--- src/rtl/fetch_unit_if.sv ---
// Fetch-stage bus bundle: the instruction-memory side, the execute redirect,
// and the valid/ready slot toward decode.
interface fetch_unit_if;
    logic [31:0] addr;
    logic [31:0] instr_in;
    logic        last_flag_in;
    logic        redirect_valid;
    logic [31:0] redirect_target;
    logic [31:0] instr_out;
    logic [31:0] pc_out;
    logic        valid_out;
    logic        ready_in;

    modport master (
        output addr, instr_out, pc_out, valid_out,
        input  instr_in, last_flag_in, redirect_valid, redirect_target, ready_in
    );

    modport slave (
        input  addr, instr_out, pc_out, valid_out,
        output instr_in, last_flag_in, redirect_valid, redirect_target, ready_in
    );
endinterface

--- src/rtl/fetch_unit.sv ---
// RV32I fetch stage: owns the PC, registers one word toward decode per cycle,
// and handles redirects, back-pressure, end-of-program halt and fetch faults.
module fetch_unit #(
    parameter logic [31:0] RESET_PC   = 32'h0000_0000,
    parameter int          MEM_BYTES  = 128,
    parameter logic [31:0] END_MARKER = 32'hFFFF_FFFF
) (
    input  logic         clk,
    input  logic         rst,
    fetch_unit_if.master bus,
    output logic         halted,
    output logic         fault,
    output logic [31:0]  fault_addr,
    output logic [31:0]  fetch_count
);
    localparam logic [31:0] LAST_PC = 32'(MEM_BYTES - 4);

    typedef enum logic [1:0] {RUN, HALT, FAULT} state_t;

    state_t      state_reg, state_next;
    logic [31:0] pc_reg, pc_next;
    logic [31:0] instr_reg, instr_next;
    logic [31:0] pc_out_reg, pc_out_next;
    logic        valid_reg, valid_next;
    logic        halted_reg, halted_next;
    logic        fault_reg, fault_next;
    logic [31:0] fault_addr_reg, fault_addr_next;
    logic [31:0] count_reg, count_next;

    logic free;
    logic accept;
    logic bad_target;

    assign accept     = valid_reg && bus.ready_in;
    assign free       = !valid_reg || bus.ready_in;
    assign bad_target = (bus.redirect_target[1:0] != 2'b00) || (bus.redirect_target > LAST_PC);

    always_ff @(posedge clk) begin
        if (rst) begin
            state_reg      <= RUN;
            pc_reg         <= RESET_PC;
            instr_reg      <= '0;
            pc_out_reg     <= '0;
            valid_reg      <= 1'b0;
            halted_reg     <= 1'b0;
            fault_reg      <= 1'b0;
            fault_addr_reg <= '0;
            count_reg      <= '0;
        end else begin
            state_reg      <= state_next;
            pc_reg         <= pc_next;
            instr_reg      <= instr_next;
            pc_out_reg     <= pc_out_next;
            valid_reg      <= valid_next;
            halted_reg     <= halted_next;
            fault_reg      <= fault_next;
            fault_addr_reg <= fault_addr_next;
            count_reg      <= count_next;
        end
    end

    always_comb begin
        state_next      = state_reg;
        pc_next         = pc_reg;
        instr_next      = instr_reg;
        pc_out_next     = pc_out_reg;
        valid_next      = valid_reg;
        halted_next     = halted_reg;
        fault_next      = fault_reg;
        fault_addr_next = fault_addr_reg;
        count_next      = count_reg + {31'd0, accept};

        case (state_reg)
            RUN: begin
                if (bus.redirect_valid) begin
                    // Redirect flushes the slot even when decode is stalling it.
                    valid_next = 1'b0;
                    if (bad_target) begin
                        fault_next      = 1'b1;
                        fault_addr_next = bus.redirect_target;
                        state_next      = FAULT;
                    end else begin
                        pc_next = bus.redirect_target;
                    end
                end else if (pc_reg > LAST_PC) begin
                    fault_next      = 1'b1;
                    fault_addr_next = pc_reg;
                    valid_next      = valid_reg && !bus.ready_in;
                    state_next      = FAULT;
                end else if (bus.instr_in == END_MARKER || bus.last_flag_in) begin
                    halted_next = 1'b1;
                    valid_next  = valid_reg && !bus.ready_in;
                    state_next  = HALT;
                end else if (free) begin
                    instr_next  = bus.instr_in;
                    pc_out_next = pc_reg;
                    valid_next  = 1'b1;
                    pc_next     = pc_reg + 32'd4;
                end
            end
            HALT, FAULT: begin
                // Terminal states only drain the held word.
                valid_next = valid_reg && !bus.ready_in;
            end
            default: state_next = RUN;
        endcase
    end

    assign bus.addr      = pc_reg;
    assign bus.instr_out = instr_reg;
    assign bus.pc_out    = pc_out_reg;
    assign bus.valid_out = valid_reg;
    assign halted        = halted_reg;
    assign fault         = fault_reg;
    assign fault_addr    = fault_addr_reg;
    assign fetch_count   = count_reg;
endmodule

--- src/flat_wrapper.sv ---
// flat-port wrapper written by rule: the top's interface ports become plain ports
module fetch_unit_flat 
#(
    parameter logic [31:0] RESET_PC   = 32'h0000_0000,
    parameter int          MEM_BYTES  = 128,
    parameter logic [31:0] END_MARKER = 32'hFFFF_FFFF
)
  (clk, rst, halted, fault, fault_addr, fetch_count, bus_addr, bus_instr_out, bus_pc_out, bus_valid_out, bus_instr_in, bus_last_flag_in, bus_redirect_valid, bus_redirect_target, bus_ready_in);
  fetch_unit_if bus_i ();
  input  logic clk;
  input  logic rst;
  output logic halted;
  output logic fault;
  output logic [31:0] fault_addr;
  output logic [31:0] fetch_count;
  output wire logic [$bits(bus_i.addr)-1:0] bus_addr;
  output wire logic [$bits(bus_i.instr_out)-1:0] bus_instr_out;
  output wire logic [$bits(bus_i.pc_out)-1:0] bus_pc_out;
  output wire logic [$bits(bus_i.valid_out)-1:0] bus_valid_out;
  input wire logic [$bits(bus_i.instr_in)-1:0] bus_instr_in;
  input wire logic [$bits(bus_i.last_flag_in)-1:0] bus_last_flag_in;
  input wire logic [$bits(bus_i.redirect_valid)-1:0] bus_redirect_valid;
  input wire logic [$bits(bus_i.redirect_target)-1:0] bus_redirect_target;
  input wire logic [$bits(bus_i.ready_in)-1:0] bus_ready_in;
  assign bus_addr = bus_i.addr;
  assign bus_instr_out = bus_i.instr_out;
  assign bus_pc_out = bus_i.pc_out;
  assign bus_valid_out = bus_i.valid_out;
  assign bus_i.instr_in = bus_instr_in;
  assign bus_i.last_flag_in = bus_last_flag_in;
  assign bus_i.redirect_valid = bus_redirect_valid;
  assign bus_i.redirect_target = bus_redirect_target;
  assign bus_i.ready_in = bus_ready_in;
  fetch_unit #(.RESET_PC(RESET_PC), .MEM_BYTES(MEM_BYTES), .END_MARKER(END_MARKER)) u_core (.clk(clk), .rst(rst), .bus(bus_i), .halted(halted), .fault(fault), .fault_addr(fault_addr), .fetch_count(fetch_count));
endmodule
--- config.mk ---
export PLATFORM = ihp-sg13g2
export DESIGN_NAME = fetch_unit_flat
export DESIGN_NICKNAME = d
export VERILOG_FILES = /design/src/rtl/fetch_unit_if.sv /design/src/rtl/fetch_unit.sv /design/src/flat_wrapper.sv
export SDC_FILE = /design/constraint.sdc
export NUM_CORES = 1
export LEC_CHECK = 0
export ABC_AREA = 0
export ABC_CLOCK_PERIOD_IN_PS = 2000
export BUFFER_PORTS_ARGS = -buffer_cell sg13g2_buf_2
export CAP_MARGIN = 20
export CORE_MARGIN = 24
export CORE_UTILIZATION = 45
export DETAILED_ROUTE_END_ITERATION = 16
export PLACE_DENSITY = 0.71
export SYNTH_ARGS = -nofsm -noshare
export SYNTH_HDL_FRONTEND = slang
export SYNTH_SLANG_ARGS = --single-unit
export TNS_END_PERCENT = 50
--- constraint.sdc ---
create_clock -name clk -period 2 [get_ports clk]
set_clock_uncertainty 0.05 [all_clocks]
set_input_delay 0.1 -clock clk [delete_from_list [all_inputs] [get_ports clk]]
set_output_delay 0.1 -clock clk [all_outputs]
set_load 0.1 [all_outputs]
==> results of run 1 <==
==> cell usage after synthesis <==
library cell    n  area share
and4_1          4      0.0040
buf_16          3      0.0094
mux2_1         40       0.050
nor4_1         17       0.013
nor3_1         12      0.0075
o21ai_1        51       0.032
buf_2          12      0.0075
nand4_1        19       0.014
nor2_2          1     0.00075
nand3b_1        1     0.00088
xor2_1          8      0.0080
inv_1          15      0.0056
or3_2           1      0.0010
buf_1          44       0.022
a21oi_1        78       0.049
and4_2          2      0.0023
xnor2_1        17       0.017
tiehi           1     0.00050
and3_1          8      0.0070
and2_1         58       0.036
nor2_1         37       0.019
a22oi_1         1     0.00075
a21o_1          1     0.00088
or4_1           7      0.0070
nor2b_1        46       0.029
nand2b_1       35       0.022
a221oi_1        4      0.0040
nand2_1        46       0.023
dfrbpq_1      165        0.56
or2_1           1     0.00063
buf_8           6      0.0098
buf_4           2      0.0020
nand3_1        50       0.031
a21oi_2         1      0.0010
mux2_2          3      0.0041
or3_1           1     0.00088
==> where the power goes <==
part,internal [mW],switching [mW]
combinational,0.274,0.520
clock,2.38,1.09
sequential,4.56,0.0288
total,7.22,1.64
==> through the flow <==
| stage | total power [mW] | instance area (sq um) |
|---|---|---|
| final | 8.85 | 20300 |
| after detailed placement | 5.34 | 17700 |
| after floorplan | 5.18 | 15700 |
| after CTS | 8.89 | 20200 |
| after global placement | 5.34 | 17700 |
| after global routing | 9.11 | 20300 |
==> cell type report <==
type | count | area, sq um
Clock buffer | 49 | 1500
Clock inverter | 5 | 27.2
Fill cell | 1552 | 10900
Inverter | 15 | 81.6
Multi-Input combinational cell | 550 | 5590
Sequential cell | 165 | 8080
Tie cell | 165 | 1200
Timing Repair Buffer | 380 | 3780
==> worst min-delay path by stage <==
| stage | depth (start not counted) | end |
|---|---|---|
| 2_1_floorplan | 2 | u_core.bus.instr_out[0] |
| 3_3_place_gp | 1 | u_core.bus.pc_out[24] |
| 3_5_place_dp | 1 | u_core.bus.pc_out[10] |
| 4_1_cts | 4 | u_core.fault_addr[8] |
| 5_1_grt | 4 | u_core.fault_addr[9] |
| 6_report | 4 | u_core.fault_addr[9] |
==> timing repair <==
action | 4_1_cts | 5_1_grt
hold endpoints to repair | 68 | 1
setup buffers | 0 | 0
hold buffers | 61 | 1
==> critical path, cell delays in order <==
cell	delay, ns
dlygate4sd3_1	0.35
buf_2	0.08
nand4_1	0.18
nor4_1	0.25
a21oi_1	0.26
a221oi_1	0.19
buf_1	0.18
buf_1	0.19
and2_1	0.12
==> layer usage <==
metal | GRT usage | up-vias | wire length [microns]
Metal5 | 0 | - | 0
Metal4 | 0.00510 | 0 | 1250
Metal3 | 0.134 | 157 | 14600
Metal2 | 0.226 | 3178 | 19000
Metal1 | - | 3762 | -
==> cell families after synthesis <==
| logic type | count (synthesis) | share of synthesized area |
|---|---|---|
| multiplexers | 43 | 0.0542 |
| XOR/XNOR | 25 | 0.0250 |
| AND/OR/NAND/NOR | 346 | 0.219 |
| flip-flops | 165 | 0.558 |
| buffers and inverters | 82 | 0.0563 |
| AO/OA/AOI/OAI | 136 | 0.0874 |
| other | 1 | 0.000501 |
==> metrics.md, run 1 <==
| Metric | Value |
|---|---|
| Pins over their fanout limit | `1` |
| Gp weighted congestion | `0.553` |
| Critical Path Start Type | `primary input` |
| Clock Tree Buf Depth | `3` |
| Cells after DPL | `1,213` |
| Least-Margin Pin Slew | `0.294 ns` |
| Top Ports | `232` |
| First-pass GRT wire length | `52,200 microns` |
| Crit path capture type | `flip-flop` |
| Syn Area/Cell | `18.2 sq um` |
| CTS Sinks | `165` |
| Tcrit/Tclk final | `0.859` |
| Mapped Area | `14,500 sq um` |
| RSZ-0062 raised after global routing | `false` |
| Min Tclk post-route | `1.72 ns` |
| Setup violators final | `0` |
| Port Buffers | `231` |
| Fmax | `582 MHz` |
| Post-synthesis cell count | `798` |
| Total gr overflow | `0` |
| Final worst slack | `0.283 ns` |
| Vias in the first global route | `7,427` |
| GRT Overall Usage | `0.0885` |
| Starting Density | `0.466` |
| Share of layout cells above drive strength 1 | `0.224` |
| Clock transition at the registers of the reported paths | `0.02 ns` |
| Hold slack | `0.0199 ns` |
| Failing checks | `max-fanout violations` |
| Vias per std cell | `5.34` |
| Most common cell after layout, fill and taps aside | `buf_2` |
| Post-CTS resize count | `0` |
| Max-Cap Viols | `0` |
| R2r endpoint | `u_core.bus.pc_out[5]` |
| Initial antenna violation count | `0` |
| R2R setup slack | `0.31 ns` |
| Die height | `227 microns` |
| Critical Path RT | `2.20 ns` |
| Most frequent cells in the layout | `buf_2, dfrbpq_1, tiehi` |
| Clk root buf | `buf_8` |
| Die Wd | `227 microns` |
| Largest net degree at the start of global routing | `17` |
| Crit path launch | `bus_instr_in[2]` |
| Status | `finished, violations left` |
| Area growth, synth to finish | `39.8%` |
| Die ar. | `51,700 sq um` |
| Drt drc | `0` |
| Post-Route WL | `34,800 microns` |
| Pwr dens | `437 nW/um^2` |
| 1st-pass router iterations | `4` |
| Fin. Hold Viols | `0` |
| CTS tree | `built` |
| Unique masters post-synth | `36` |
| # nets final | `1,395` |
| Max Transition Viols Final | `0` |
| Core Region | `31,100 sq um` |
| Worst Reg-to-Reg Cells | `7` |
| Final ANT Viol Nets | `0` |
| Setup Crit Path Kind | `primary input to flip-flop` |
| WL/cell | `26.2 microns` |
| Vias post-DR | `7,097` |
| Worst R2R Start | `u_core.bus.addr[13]` |
| Htree depth | `5` |
| Sequential fraction of the synthesis area | `0.558` |
| Num CTS Buffers | `49` |
| Worst min-delay path startpoint | `bus_redirect_target[9]` |
| Tap cells | `0` |
| Max IR drop VDD | `5.79 mV` |
| Initial DRC Count | `365` |
| Setup TNS Final | `0 ns` |
| Final core occ | `0.651` |
| Lkg Pwr | `818 nW` |
| Worst slack at placement | `0.255 ns` |
| Max_slew headroom | `0.883` |
| Final Instance Count excl. Fillers | `1,329` |
| Hold Crit Class | `primary input to flip-flop` |
| Worst path arrival time | `1.91 ns` |
| Dpl hpwl | `27,200 microns` |
| Synth Register Bits | `165` |
| Worst-Skew Late Latency | `0.37 ns` |
| # rows | `46` |
| Crit Path Max Fanout | `8` |
| Critical Path End | `u_core.bus.addr[26]` |
| Total of warnings raised by yosys | `1` |
| N_diodes | `0` |
No activity file was read; power rests on OpenSTA's default activity.
==> inputs of run 2 (changes only) <==
==> constraint.sdc (replaced) <==
create_clock -name clk -period 2 [get_ports clk]
set_clock_uncertainty 0.05 [all_clocks]
set_input_delay 0.3 -clock clk [delete_from_list [all_inputs] [get_ports clk]]
set_output_delay 0.3 -clock clk [all_outputs]
set_load 0.1 [all_outputs]
==> metrics.md, run 2 (same netlist as run 1, synthesis figures left out) <==
| Metric | Value |
|---|---|
| Clock transition at the registers of the reported paths | `0.03 ns (was 0.02 ns)` |
| Critical Path RT | `2.20 ns (about the same)` |
| R2R setup slack | `0.22 ns (was 0.31 ns)` |
| WP depth | `7 (was 9)` |
| Hold Crit Class | `primary input to flip-flop (unchanged)` |
| Max_slew headroom | `0.872 (was 0.883)` |
| First-pass GRT wire length | `50,600 microns (was 52,200 microns)` |
| Htree depth | `5 (unchanged)` |
| # rows | `46 (unchanged)` |
| Pins over their fanout limit | `1 (unchanged)` |
| Vias post-DR | `6,846 (was 7,097)` |
| Post-Layout Inst Area | `19,300 sq um (was 20,300 sq um)` |
| N_diodes | `0 (unchanged)` |
| 1st-pass router iterations | `4 (unchanged)` |
| CTS Sinks | `165 (unchanged)` |
| Fin. Hold Viols | `0 (unchanged)` |
| Drt drc | `0 (unchanged)` |
| Clk pwr share | `0.395 (was 0.391)` |
| Worst R2R Start | `u_core.bus.addr[5] (was u_core.bus.addr[13])` |
| Clock Tree Buf Depth | `3 (unchanged)` |
| Crit path capture type | `flip-flop (unchanged)` |
| Setup Crit Path Kind | `flip-flop to flip-flop (was primary input to flip-flop)` |
| Gp weighted congestion | `0.561 (was 0.553)` |
| Die ar. | `51,700 sq um (unchanged)` |
| Clk root buf | `buf_8 (unchanged)` |
| WL/cell | `26.5 microns (was 26.2 microns)` |
| Setup violators final | `0 (unchanged)` |
| Vias in the first global route | `7,132 (was 7,427)` |
| Pwr dens | `456 nW/um^2 (was 437 nW/um^2)` |
| Combinational power share | `0.082 (was 0.090)` |
| Switching Fraction | `0.186 (was 0.185)` |
| Initial DRC Count | `345 (was 365)` |
| Fmax | `562 MHz (was 582 MHz)` |
| Metal4 wire length | `513 microns (was 1250 microns)` |
| Psw | `1.63 mW (was 1.64 mW)` |
| Setup TNS Final | `0 ns (unchanged)` |
| Post-Route WL | `33,700 microns (was 34,800 microns)` |
| Pwr Total | `8.79 mW (was 8.85 mW)` |
| Worst-Skew Late Latency | `0.37 ns (about the same)` |
| Max-Cap Viols | `0 (unchanged)` |
| R2r endpoint | `u_core.bus.addr[16] (was u_core.bus.pc_out[5])` |
| Master of the slowest instance on the critical path | `nand4_1 (was dlygate4sd3_1)` |
| RSZ-0062 raised after global routing | `false (unchanged)` |
| Most frequent cells in the layout | `buf_2, dfrbpq_1, tiehi (unchanged)` |
| Port Buffers | `231 (unchanged)` |
| Lkg Pwr | `857 nW (was 818 nW)` |
| Final core occ | `0.619 (was 0.651)` |
| Status | `finished, violations left (unchanged)` |
| Post-Place Cell Area | `17,700 sq um (about the same)` |
| WL Metal2 | `19,200 microns (was 19,000 microns)` |
| Worst path cell trace | `nand4_1, or2_1, and4_2, a221oi_1, buf_2, buf_1, and2_1 (was dlygate4sd3_1, buf_2, nand4_1, nor4_1, a21oi_1, a221oi_1, buf_1, buf_1, and2_1)` |
| Die Wd | `227 microns (unchanged)` |
| CTS hold repair buffers | `0 (was 61)` |
| Most common cell after layout, fill and taps aside | `buf_2 (unchanged)` |
| Min Tclk post-route | `1.78 ns (was 1.72 ns)` |
| Post-CTS resize count | `0 (unchanged)` |
| Core Region | `31,100 sq um (unchanged)` |
| Max Transition Viols Final | `0 (unchanged)` |
| CTS tree | `built (unchanged)` |
| Num CTS Buffers | `49 (unchanged)` |
| Crit-path max cell delay | `0.29 ns (was 0.35 ns)` |
| Failing checks | `max-fanout violations (unchanged)` |
| # Post-CTS Setup Buffers | `0 (unchanged)` |
| Initial antenna violation count | `0 (unchanged)` |
| Area growth, synth to finish | `33.0% (was 39.8%)` |
| Critical path buffer and inverter count | `2 (was 4)` |
| Hold path depth | `3 (was 4)` |
| Final ANT Viol Nets | `0 (unchanged)` |
| Worst Hold Endpoint | `u_core.bus.instr_out[12] (was u_core.fault_addr[9])` |
| Worst path arrival time | `1.98 ns (was 1.91 ns)` |
| Top Ports | `232 (unchanged)` |
| Int Pwr | `7.16 mW (was 7.22 mW)` |
| Tap cells | `0 (unchanged)` |
| Metal3 Wirelength | `14,000 microns (was 14,600 microns)` |
| Crit Path Max Fanout | `8 (unchanged)` |
| Die height | `227 microns (unchanged)` |
| Critical Path Start Type | `flip-flop (was primary input)` |
| Largest net degree at the start of global routing | `17 (unchanged)` |
| Total gr overflow | `0 (unchanged)` |
| Share of layout cells above drive strength 1 | `0.234 (was 0.224)` |
| Worst Reg-to-Reg Cells | `7 (unchanged)` |
| Dpl hpwl | `27,100 microns (was 27,200 microns)` |
| Least-Margin Pin Slew | `0.320 ns (was 0.294 ns)` |
| # nets final | `1,336 (was 1,395)` |
| Worst min-delay path startpoint | `bus_instr_in[12] (was bus_redirect_target[9])` |
| Hold slack | `0.0576 ns (was 0.0199 ns)` |
| Tcrit/Tclk final | `0.890 (was 0.859)` |
| Starting Density | `0.466 (unchanged)` |
| GRT Overall Usage | `0.0860 (was 0.0885)` |
| Vias per std cell | `5.39 (was 5.34)` |
| Max IR drop VDD | `10.3 mV (was 5.79 mV)` |
| Sequential power share | `0.523 (was 0.519)` |
| Critical path's top delay family | `simple AND/OR/NAND/NOR gates (was buffers and inverters)` |
[run 2: cell types whose count changed in the layout (fill, tap and decap cells not counted)]
cell           delta
buf_2             -2
buf_8             +1
dlygate4sd3_1    -62
buf_1             +4
[run 2: power by group through the flow]
stage | logic (mW) | registers, mW | clock network (mW)
3_3_place_gp | 0.713 | 4.63 | 0
6_report | 0.723 | 4.59 | 3.47
2_1_floorplan | 0.315 | 4.86 | 0
5_1_grt | 0.776 | 4.60 | 3.64
3_5_place_dp | 0.717 | 4.63 | 0
4_1_cts | 0.720 | 4.59 | 3.51
[run 2: worst max path at each step]
| stage | from | slack, ns | endpoint |
|---|---|---|---|
| 2_1_floorplan | u_core.bus.addr[4] | 0.20 | u_core.fault_addr[10] |
| 3_3_place_gp | bus_redirect_target[28] | 0.15 | u_core.bus.addr[15] |
| 3_5_place_dp | bus_redirect_target[28] | 0.14 | u_core.bus.addr[16] |
| 4_1_cts | u_core.bus.addr[5] | 0.23 | u_core.bus.addr[29] |
| 5_1_grt | u_core.bus.addr[5] | 0.1 | u_core.bus.addr[13] |
| 6_report | u_core.bus.addr[5] | 0.22 | u_core.bus.addr[16] |
[run 2: layout make-up]
cell class / count / area, sq um
Clock buffer: 49 / 1500
Clock inverter: 5 / 27.2
Fill cell: 1634 / 11900
Inverter: 15 / 81.6
Multi-Input combinational cell: 550 / 5590
Sequential cell: 165 / 8080
Tie cell: 165 / 1200
Timing Repair Buffer: 321 / 2800
[run 2: worst min-delay path, stage by stage]
cell	delay, ns
buf_2	0.06
nand3_1	0.03
a21oi_1	0.05
[run 2: per-layer routing]
metal | part of all wire | track usage
Metal5 | 0 | 0
Metal4 | 0.015 | 0
Metal3 | 0.42 | 0.129
Metal2 | 0.57 | 0.225
[run 2: through the flow]
step                instances  setup WS (ns)
floorplan                 962          0.198
global route             1270         0.0978
CTS                      1270          0.230
global placement         1216          0.148
detailed placement       1216          0.145
finish                   1270          0.220
